**config.mk**
```make
export PLATFORM = ihp-sg13g2
export DESIGN_NAME = pipe_skid_reg
export DESIGN_NICKNAME = d
export VERILOG_FILES = /design/src/rtl/pipe_skid_reg_pkg.sv /design/src/rtl/pipe_skid_reg_skid_slot.sv /design/src/rtl/pipe_skid_reg.sv
export SDC_FILE = /design/constraint.sdc
export NUM_CORES = 1
export LEC_CHECK = 0
export BUFFER_PORTS_ARGS = -buffer_cell sg13g2_buf_2
export CAP_MARGIN = 20
export CORE_MARGIN = 20
export CORE_UTILIZATION = 55
export DETAILED_ROUTE_END_ITERATION = 7
export MAX_ROUTING_LAYER = Metal4
export PLACE_DENSITY = 0.79
export SLEW_MARGIN = 5
export SYNTH_ARGS = -nofsm -noshare
export SYNTH_HDL_FRONTEND = slang
export SYNTH_SLANG_ARGS = --single-unit
```
**constraint.sdc**
```tcl
create_clock -name clk -period 1.2 [get_ports clk]
set_input_delay 0.06 -clock clk [delete_from_list [all_inputs] [get_ports clk]]
set_output_delay 0.06 -clock clk [all_outputs]
set_load 0.03 [all_outputs]
```
**src/rtl/pipe_skid_reg_pkg.sv**
```systemverilog
// -----------------------------------------------------------------------------
// pipe_skid_reg_pkg
//   Shared definitions for the pipeline skid register. The hazard unit also uses
//   the state encoding for stall and debug decoding.
//
//   state_t            : occupancy state of the stage (EMPTY / ONE / TWO)
//   DEFAULT_DATA_WIDTH : default payload width of the stage
// -----------------------------------------------------------------------------
package pipe_skid_reg_pkg;

    localparam int DEFAULT_DATA_WIDTH = 16;

    // The encoding equals the number of held entries, so the count output is
    // simply the state register.
    typedef enum logic [1:0] {
        ST_EMPTY = 2'd0,
        ST_ONE   = 2'd1,
        ST_TWO   = 2'd2
    } state_t;

endpackage : pipe_skid_reg_pkg

```
**src/rtl/pipe_skid_reg_skid_slot.sv**
```systemverilog
// -----------------------------------------------------------------------------
// skid_slot
//   Enabled payload register used for the main and skid entries of the stage.
//   The register loads d on a rising edge where en is high. Otherwise it holds
//   its value. Synchronous reset clears it to zero.
//
//   clk : clock
//   rst : synchronous, active-high reset
//   en  : load enable
//   d   : next payload
//   q   : held payload
// -----------------------------------------------------------------------------
module skid_slot #(
    parameter int DATA_WIDTH = 16
) (
    input  logic                  clk,
    input  logic                  rst,
    input  logic                  en,
    input  logic [DATA_WIDTH-1:0] d,
    output logic [DATA_WIDTH-1:0] q
);

    // NOTE: non-blocking (<=) assignments in clocked blocks make every register
    // sample its inputs before any register updates. That ordering is what makes
    // the main <= skid shift safe.
    // NOTE: this data register is reset on purpose because out_data must read zero
    // after reset. Wide storage that nobody observes before it is written would
    // normally stay unreset.
    always_ff @(posedge clk) begin
        if (rst) begin
            q <= '0;
        end else if (en) begin
            q <= d;
        end
    end

endmodule : skid_slot

```
**src/rtl/pipe_skid_reg.sv**
```systemverilog
// -----------------------------------------------------------------------------
// pipe_skid_reg
//   Pipeline boundary register with a valid/ready handshake and a 2-entry skid
//   buffer, placed between two processor stages. in_ready is decoded only from
//   the state register, so there is never a combinational path from out_ready to
//   in_ready. flush squashes every held entry, for example on a branch mispredict.
//
//   clk       : clock, all state changes on the rising edge
//   rst       : synchronous, active-high reset (has priority over flush)
//   in_valid  : producer presents in_data
//   in_ready  : stage accepts in_data this cycle
//   in_data   : producer payload
//   out_valid : out_data is valid
//   out_ready : consumer takes out_data this cycle
//   out_data  : payload presented to the consumer (always the main slot)
//   flush     : drop all held entries at the next edge (payload regs keep values)
//   count     : number of held entries (0..2)
// -----------------------------------------------------------------------------
module pipe_skid_reg
    import pipe_skid_reg_pkg::*;
#(
    parameter int DATA_WIDTH = DEFAULT_DATA_WIDTH
) (
    input  logic                  clk,
    input  logic                  rst,
    input  logic                  in_valid,
    output logic                  in_ready,
    input  logic [DATA_WIDTH-1:0] in_data,
    output logic                  out_valid,
    input  logic                  out_ready,
    output logic [DATA_WIDTH-1:0] out_data,
    input  logic                  flush,
    output logic [1:0]            count
);

    state_t                state_q;
    state_t                state_next;
    logic                  push;
    logic                  pop;
    logic                  main_en;
    logic                  skid_en;
    logic                  main_from_skid;
    logic [DATA_WIDTH-1:0] main_d;
    logic [DATA_WIDTH-1:0] main_q;
    logic [DATA_WIDTH-1:0] skid_q;

    // These outputs depend only on the registered state. This keeps the ready
    // path registered.
    assign in_ready  = (state_q != ST_TWO);
    assign out_valid = (state_q != ST_EMPTY);
    assign out_data  = main_q;
    assign count     = state_q;

    assign push = in_valid & in_ready;
    assign pop  = out_valid & out_ready;

    always_ff @(posedge clk) begin
        if (rst) begin
            state_q <= ST_EMPTY;
        end else begin
            state_q <= state_next;
        end
    end

    // NOTE: every signal written here gets a default value first. Then no path
    // through the case leaves a signal unassigned and no latch is inferred.
    always_comb begin
        state_next     = state_q;
        main_en        = 1'b0;
        skid_en        = 1'b0;
        main_from_skid = 1'b0;

        unique case (state_q)
            ST_EMPTY: begin
                if (push) begin
                    state_next = ST_ONE;
                    main_en    = 1'b1;
                end
            end
            ST_ONE: begin
                if (push && pop) begin
                    main_en = 1'b1;             // replace the departing word
                end else if (push) begin
                    state_next = ST_TWO;
                    skid_en    = 1'b1;          // park the new word behind main
                end else if (pop) begin
                    state_next = ST_EMPTY;
                end
            end
            ST_TWO: begin
                if (pop) begin
                    state_next     = ST_ONE;
                    main_en        = 1'b1;
                    main_from_skid = 1'b1;      // promote the parked word
                end
            end
            default: begin
                state_next = ST_EMPTY;
            end
        endcase

        // A flush discards held and offered words. The payload registers are
        // left untouched, so no enable reaches them.
        if (flush) begin
            state_next = ST_EMPTY;
            main_en    = 1'b0;
            skid_en    = 1'b0;
        end
    end

    assign main_d = main_from_skid ? skid_q : in_data;

    skid_slot #(.DATA_WIDTH(DATA_WIDTH)) u_main (
        .clk (clk),
        .rst (rst),
        .en  (main_en),
        .d   (main_d),
        .q   (main_q)
    );

    skid_slot #(.DATA_WIDTH(DATA_WIDTH)) u_skid (
        .clk (clk),
        .rst (rst),
        .en  (skid_en),
        .d   (in_data),
        .q   (skid_q)
    );

endmodule : pipe_skid_reg
```
==> results of run 1 <==
placed cells by master, fill, tap and decap left out, types with 6 or more instances in the layout:
master / instances
buf_4: 9
nand2_1: 35
inv_1: 8
buf_2: 42
nor2_1: 6
tiehi: 34
buf_1: 21
and3_1: 16
a21oi_1: 35
a221oi_1: 16
dfrbpq_1: 34
nor2_2: 10
cell type report:
class	count	area share, %
Multi-Input combinational cell	132	33.3
Tie cell	34	6.16
Clock inverter	6	0.815
Sequential cell	34	41.6
Inverter	3	0.453
Clock buffer	9	3.26
Timing Repair Buffer	65	14.5
per-layer routing:
layer	vias to the layer above	wire (µm)	track usage, %
Metal5	-	0	-
Metal4	0	76	0
Metal3	21	2960	11.1
Metal2	691	3170	16.1
Metal1	840	-	-
cells in the mapped netlist, drive strengths merged:
| master | number | area share (%) |
|---|---|---|
| nor2 | 16 | 4.7 |
| o21ai | 1 | 0.28 |
| nand2 | 36 | 8.2 |
| nand2b | 2 | 0.73 |
| and3 | 16 | 6.3 |
| tiehi | 1 | 0.22 |
| nor4 | 2 | 1.0 |
| a221oi | 16 | 7.2 |
| a21oi | 36 | 10 |
| nor3 | 2 | 0.78 |
| or2 | 2 | 0.62 |
| buf | 17 | 6.6 |
| or3 | 1 | 0.39 |
| dfrbpq | 34 | 51 |
| inv | 3 | 0.56 |
| nor2b | 2 | 0.78 |
worst max-delay path, stage by stage (launching register included):
cell	delay, ns
dfrbpq_1	0.26
inv_2	0.06
nor4_2	0.26
buf_1	0.21
nor2_1	0.06
a221oi_1	0.13
power breakdown:
| part | internal, mW | switching, mW |
|---|---|---|
| combinational | 0.0763 | 0.128 |
| sequential | 1.58 | 0.0167 |
| clock | 0.289 | 0.273 |
| total | 1.95 | 0.418 |
worst max path at each step:
stage                        start            to  slack [ns]  cells past startpoint
final                     count[1]   u_main.q[1]        0.06                      5
after global routing      count[1]   u_main.q[1]      0.0008                      5
after CTS                 count[1]  u_main.q[15]        0.06                      5
after detailed placement  count[1]  u_main.q[15]        0.07                      5
after global placement    count[1]   u_main.q[2]        0.12                      5
after floorplan           count[1]  u_main.q[10]        0.09                      6
flip-flops by register name, summed over array words and instances (netlist names):
register  cells
u_main.q     16
u_skid.q     16
count         2
cell families (layout without fill, tap and decap cells):
logic type	after synthesis	after routing	share of synthesized area (%)
and+or+nand+nor	79	79	23.5
DFF	34	34	51.4
AOI/OAI and AO/OA	53	53	17.7
other	1	34	0.224
buffers and inverters	20	83	7.17
per-stage QoR:
step           power (mW)  hold WS, ns  cell area, µm²  util (%)  setup WS (ns)
4_1_cts              2.38      0.00728            4000      73.0         0.0626
3_3_place_gp         1.82        0.237            3840      70.0          0.119
6_report             2.37       0.0156            4010      73.1         0.0649
5_1_grt              2.45      0.00515            4010      73.1       0.000751
3_5_place_dp         1.82        0.240            3840      70.0         0.0742
2_1_floorplan        1.74        0.166            3480         -         0.0903
==> impl_metrics.tcl, run 1 <==
set metrics [dict create \
    status "finished, final reports clean" \
    fillCellCount 267 \
    synth_area_per_cell_um2 17.3 \
    setup_tns_ns 0 \
    vias 1552 \
    cap_violations 0 \
    synth-seq-cells 34 \
    startpoint_type "flop" \
    min_from "in_data[14]" \
    syn_inst 187 \
    grt_overflow 0 \
    synth_cell_type_count 27 \
    drc 0 \
    grt_usage_pct 9.27 \
    postCtsHoldBufs 0 \
    drive_above_1_share_pct 25.4 \
    clock_path_buffers 2 \
    slew_viol_final 0 \
    grt_antenna_before_repair 0 \
    numCtsBuffers 9 \
    cts_root_buf "buf_4" \
    post_cts_resize_count 0 \
    rr_worst_depth 5 \
    area_growth_pct 23.8 \
    clk_latency_ns 0.22 \
    grt_pass1_wl_mm 10.3 \
    ioPinCount 41 \
    worstSetupPathType "reg2reg" \
    period_minus_slack_ns 1.14 \
    place_inst 267 \
    fp-row-count 19 \
    synth-seq-area-share_pct 51.4 \
    fmax_mhz 881 \
    relSlewSlack_pct 88.5 \
    p_leak_nw 112 \
    fin_nets 300 \
    wl_mm 6.21 \
    vias_per_cell 5.48 \
    core_area_um2 5480 \
    place_hpwl_mm 4.88 \
    worstPathMaxFanout 7 \
    r2r_end "u_main.q[1]" \
    finalHoldViolations 0 \
    rrSetupSlack_ns 0.06 \
    n_tap_cell 0 \
    hold_depth 3 \
    fin_cells 283 \
    die_w_um 117 \
    drv_fanout 0 \
    first_pass_iters 4 \
    yosysWarnings 1 \
    multiInputGateArea_um2 1330 \
    drt-initial-drc-count 47 \
    cp-end-kind "flop" \
    hold_end "u_skid.q[14]" \
    first_global_vias 1701 \
    numPortBuffers 40 \
    die-area_um2 13600 \
    fin_crit_sh_pct 94.6 \
    regToRegStartpoint "count[1]" \
    die_y_um 117 \
    grt_max_degree 9 \
    worst_pin_slew_ns 0.289 \
    arrival_ns 1.21 \
    initial_core_util_pct 59.1 \
    gp_congestion 0.643 \
    worstPathRequired_ns 1.27 \
    ant_nets 0 \
    diodes 0 \
    clk_pin_slew_ns 0.04 \
    cts.htree.levels 3 \
    rsz0062_at_grt "no" \
    ir_drop_mv 5.33 \
    finalSetupViolations 0 \
    post_synth_instance_area_um2 3240 \
    skew_ns 0.00572 \
    regArea_um2 1670 \
    clock-sinks 34 \
    wire_per_inst_um 21.9 \
    cts_tree "done" \
    powerDensity_nw_per_um2 590 \
    hp-class "in2reg" \
    postCtsSetupBuffers 0 \
]
Note: power is estimated with default switching activity, not from simulation.
==> run 2: changes to the inputs <==
CORE_ASPECT_RATIO = 0.8   (was not set)
REMOVE_ABC_BUFFERS = 1   (was not set)
==> run 2 against run 1 <==
Against the previous run: core utilization fell by 0.15 points; clock-buffer cell count stayed put; routed wire length grew 1.9%; via count hardly changed; total power up 0.17%; register-to-register slack about the same.
==> impl_metrics.tcl, run 2 (synthesis gave the netlist of run 1 again) <==
set metrics [dict create \
    status "finished, final reports clean" \
    finalSetupViolations 0 \
    cts_root_buf "buf_4" \
    finalHoldViolations 0 \
    cts_tree "done" \
    die_y_um 109 \
    wl_metal3_mm 2.82 \
    ant_nets 0 \
    diodes 0 \
    drv_fanout 0 \
    grt_max_degree 9 \
    hp-class "in2reg" \
    die-area_um2 13700 \
    skew_ns 0.00556 \
    grt_overflow 0 \
    vias_per_cell 5.48 \
    first_pass_iters 4 \
    slew_viol_final 0 \
    startpoint_type "flop" \
    grt_usage_pct 9.39 \
    worstPathMaxFanout 8 \
    cp_cell_sequence "nor2b_2 -> buf_1 -> and3_1 -> a21oi_1 -> a221oi_1" \
    drc 0 \
    drive_above_1_share_pct 27.2 \
    grt_antenna_before_repair 0 \
    area_growth_pct 23.7 \
    clk_latency_ns 0.22 \
    arrival_ns 1.21 \
    fmax_mhz 871 \
    slowest_stage "dfrbpq_1" \
    vias 1551 \
    powerDensity_nw_per_um2 591 \
    fp-row-count 17 \
    metal2_length_mm 3.39 \
    ir_drop_mv 6.53 \
    dr_wl_metal4_um 118 \
    die_w_um 126 \
    wl_mm 6.33 \
    final_common_cell "buf_2" \
    clock_path_buffers 2 \
    crit_path_max_incr_delay_ns 0.25 \
    fin_crit_sh_pct 95.6 \
    p_leak_nw 114 \
    rsz0062_at_grt "yes" \
    fin_nets 300 \
    hold_depth 3 \
    cp-end-kind "flop" \
    period_minus_slack_ns 1.15 \
    ioPinCount 41 \
    setup_tns_ns 0 \
    wire_per_inst_um 22.4 \
    grt_pass1_wl_mm 10.4 \
    relSlewSlack_pct 92.7 \
    worst_pin_slew_ns 0.184 \
    gp_congestion 0.623 \
    worst_slack_ns 0.0524 \
    core_area_um2 5490 \
    worstPathRequired_ns 1.26 \
    initial_core_util_pct 59.0 \
    cts.htree.levels 3 \
    first_global_vias 1673 \
    rr_worst_depth 5 \
    clock-sinks 34 \
    pre_cts_slack_ns 0.0841 \
    place_hpwl_mm 5.02 \
    clk_pin_slew_ns 0.04 \
    drt-initial-drc-count 105 \
    cap_violations 0 \
    worstSetupPathType "reg2reg" \
    mostFrequentLayoutCells "buf_2 (47), nand2_1 (35), a21oi_1 (35), dfrbpq_1 (34), tiehi (34)" \
    numPortBuffers 40 \
    n_tap_cell 0 \
    numCtsBuffers 9 \
]
-- run 2: changes by cell type in the layout (fill, tap and decap cells not counted), sizes merged --
cell / previous run / this run
buf: 74 / 73
dlygate4sd3: 0 / 1
-- run 2: area by class of cell --
cell class,count,area (µm²)
sequential,34,1670
fill,257,1480
multi-input combinational,132,1340
timing repair buffer,65,573
tie,34,247
clock buffer,9,131
clock inverter,6,32.7
inverter,3,18.1
-- run 2: layer usage --
metal   vias up  global-route usage [%]  part of all wire, %
Metal5        -                       -                    0
Metal4        0                       0                  1.9
Metal2      692                    17.3                   54
Metal1      839                       -                    -
Metal3       20                    10.5                   44
-- run 2: worst paths after layout --
path,startpoint,endpoint,slack [ns]
max reg2reg,count[0],u_main.q[10],0.05
min,in_data[10],u_skid.q[10],0.02
max,count[0],u_main.q[10],0.05
min reg2reg,u_skid.q[14],u_skid.q[14],0.30
-- run 2: critical path: cells and delay by family, from the launching register on --
family | cells | cell delay [ns]
compound gates | 2 | 0.24
buf+inv | 1 | 0.19
flops | 1 | 0.25
simple gates | 2 | 0.31
-- run 2: power breakdown --
| part | switching (mW) | internal (mW) | total [mW] |
|---|---|---|---|
| logic | 0.128 | 0.0790 | 0.207 |
| registers | 0.0175 | 1.58 | 1.60 |
| clock network | 0.274 | 0.289 | 0.563 |
| total | 0.419 | 1.95 | 2.37 |
-- run 2: repair_timing --
action,in CTS,in global routing
resized for setup,0,9
hold endpoints to repair,1,0
endpoints found under the setup margin,0,9
setup buffers,0,0
hold buffers,1,0
-- run 2: stage by stage --
step | util, % | hold slack, ns | total power [mW] | std cells | area [µm²]
floorplan | - | 0.113 | 1.72 | 203 | 3260
global placement | 69.3 | 0.224 | 1.82 | 267 | 3800
detailed placement | 69.3 | 0.228 | 1.82 | 267 | 3800
CTS | 72.5 | 0.00961 | 2.38 | 283 | 3980
global route | 73.0 | 0.00407 | 2.44 | 283 | 4010
finish | 73.0 | 0.0160 | 2.37 | 283 | 4010
==> run 3: changes to the inputs <==
ABC_AREA = 1   (was not set)
==> run 3 against run 2 <==
Against the previous run: die area down 0.14%; total power up 1.1%; clock skew down 0.0020 ns; fmax up 4.1%; hold slack better by 0.033 ns; critical path type is now in2reg; critical endpoint is now u_main.q[6]; largest cell class unchanged; highest routed layer unchanged.
==> impl_metrics.tcl, run 3 <==
set metrics [dict create \
    clk_pin_slew_ns 0.04 \
    numPortBuffers 40 \
    status "finished, final reports clean" \
    synthTopCellsByCount "nand2_1 (52), inv_1 (37), dfrbpq_1 (34)" \
    cts_tree "done" \
    setup_tns_ns 0 \
    fin_crit_sh_pct 91.9 \
    grt_overflow 0 \
    drv_fanout 0 \
    pwr-share-comb_pct 10.0 \
    cts_root_buf "buf_4" \
    grt_max_degree 9 \
    fillCellCount 283 \
    synth-seq-cells 34 \
    ioPinCount 41 \
    post_synth_instance_area_um2 3230 \
    hp-class "in2reg" \
    area_growth_pct 25.3 \
    drive_above_1_share_pct 18.8 \
    worstPathMaxFanout 8 \
    drc 0 \
    cp-end-kind "flop" \
    period_minus_slack_ns 1.10 \
    fin_nets 347 \
    powerDensity_nw_per_um2 592 \
    initial_core_util_pct 58.9 \
    clock-sinks 34 \
    fp-row-count 17 \
    finalSetupViolations 0 \
    grt_usage_pct 8.34 \
    worstPathRequired_ns 1.31 \
    clk_latency_ns 0.22 \
    synth-seq-area-share_pct 51.5 \
    worst_pin_slew_ns 0.182 \
    postLayoutCoreUtil_pct 73.8 \
    first_pass_iters 4 \
    relSlewSlack_pct 92.8 \
    wl_mm 5.47 \
    synth_area_per_cell_um2 13.9 \
    core_area_um2 5490 \
    synth_top_area_share_pct 51.5 \
    switching_share_pct 17.5 \
    cap_violations 0 \
    die_y_um 109 \
    post-route-cell-area_um2 4050 \
    die_w_um 126 \
    syn_inst 233 \
    place_hpwl_mm 4.28 \
    vias 1549 \
    p_int_mw 1.98 \
    grt_antenna_before_repair 0 \
    vias_per_cell 4.69 \
    p_sw_uw 418 \
    worstSetupPathType "in2reg" \
    gp_congestion 0.609 \
    cts.htree.levels 3 \
    fmax_mhz 907 \
    numCtsBuffers 9 \
    die-area_um2 13600 \
    skew_ns 0.00356 \
    wire_per_inst_um 16.6 \
    slew_viol_final 0 \
    dpl_cell_area_um2 3850 \
    startpoint_type "input pin" \
    ir_drop_mv 3.74 \
    synth.area.top_cells "dfrbpq_1 (52%), nand2_1 (12%), a21oi_1 (9.3%), inv_1 (6.2%), o21ai_1 (5.1%)" \
    yosysWarnings 1 \
    grt_pass1_wl_mm 9.11 \
    clock_power_share_pct 23.2 \
    clock_path_buffers 2 \
    drt-initial-drc-count 54 \
    synth_flop_cell "dfrbpq_1" \
    mostFrequentLayoutCells "nand2_1 (52), buf_2 (47), inv_1 (43), tiehi (34)" \
    power_frac_seq_pct 66.8 \
    n_tap_cell 0 \
    first_global_vias 1643 \
    yosysMostFrequentCell "nand2_1" \
    yosysTopAreaCell "dfrbpq_1" \
    finalHoldViolations 0 \
    diodes 0 \
    p_leak_nw 107 \
    synth_cell_type_count 17 \
    final_common_cell "nand2_1" \
    arrival_ns 1.21 \
    ant_nets 0 \
]
-- run 3: changes by cell type in the layout (fill, tap and decap cells not counted), moves of 12 or more --
cell and delta:
inv_1 +35, nand2_1 +17, nor2b_1 +17, o21ai_1 +17
a221oi_1 -16, and3_1 -16, nor2_1 +12
-- run 3: critical path, stage by stage --
cell and delay, ns:
dlygate4sd3_1 0.36, buf_2 0.09, nand3_1 0.06, buf_1 0.08, nand2_2 0.06, o21ai_1 0.12, buf_1 0.21, nand2_1 0.09
nor2b_1 0.09
-- run 3: worst paths after layout --
check / end / slack, ns / cells after the start / from
min: u_skid.q[12] / 0.05 / 3 / in_data[12]
min reg2reg: u_skid.q[1] / 0.29 / 2 / u_skid.q[1]
max: u_main.q[6] / 0.1 / 9 / out_ready
max reg2reg: u_skid.q[15] / 0.13 / 7 / count[0]
-- run 3: logic make-up (layout without fill, tap and decap cells) --
| group | after synthesis | after routing | synth area share (%) |
|---|---|---|---|
| buffers and inverters | 52 | 116 | 10.8 |
| flip-flops | 34 | 34 | 51.5 |
| other | 1 | 34 | 0.225 |
| AO/OA/AOI/OAI | 51 | 51 | 14.3 |
| AND/OR/NAND/NOR | 95 | 95 | 23.1 |
-- run 3: cell type report --
cell class / instances / area (µm²) / share of cell area (%)
clock buffer: 9 / 131 / 3.23
timing repair buffer: 63 / 552 / 13.6
multi-input combinational: 146 / 1210 / 29.9
tie: 34 / 247 / 6.09
clock inverter: 6 / 32.7 / 0.806
sequential: 34 / 1670 / 41.2
inverter: 38 / 209 / 5.15
-- run 3: metal layers --
metal,routed length [µm],vias up,global-route usage [%]
Metal1,-,894,-
Metal4,81,0,0
Metal5,0,-,-
Metal2,2790,634,13.6
Metal3,2600,21,10.7
-- run 3: through the flow --
step / hold slack [ns] / total power [mW] / instances / setup WS (ns)
finish: 0.0490 / 2.40 / 330 / 0.0971
global route: 0.0269 / 2.49 / 330 / -0.0235
CTS: 0.0369 / 2.41 / 329 / 0.0632
detailed placement: 0.219 / 1.86 / 313 / 0.111
global placement: 0.218 / 1.85 / 313 / 0.143
floorplan: 0.119 / 1.77 / 252 / -0.523
-- run 3: power by group through the flow --
stage / sequential, mW / clock, mW / combinational (mW)
finish: 1.60 / 0.555 / 0.240
global route: 1.60 / 0.617 / 0.269
CTS: 1.60 / 0.570 / 0.241
detailed placement: 1.62 / 0 / 0.237
global placement: 1.62 / 0 / 0.235
floorplan: 1.65 / 0 / 0.114
-- run 3: repair_timing --
item                       CTS  global route
hold buffers                 1             0
setup buffers                0             1
setup endpoints to repair    0            19
gates resized for setup      0             5
hold endpoints to repair     1             0
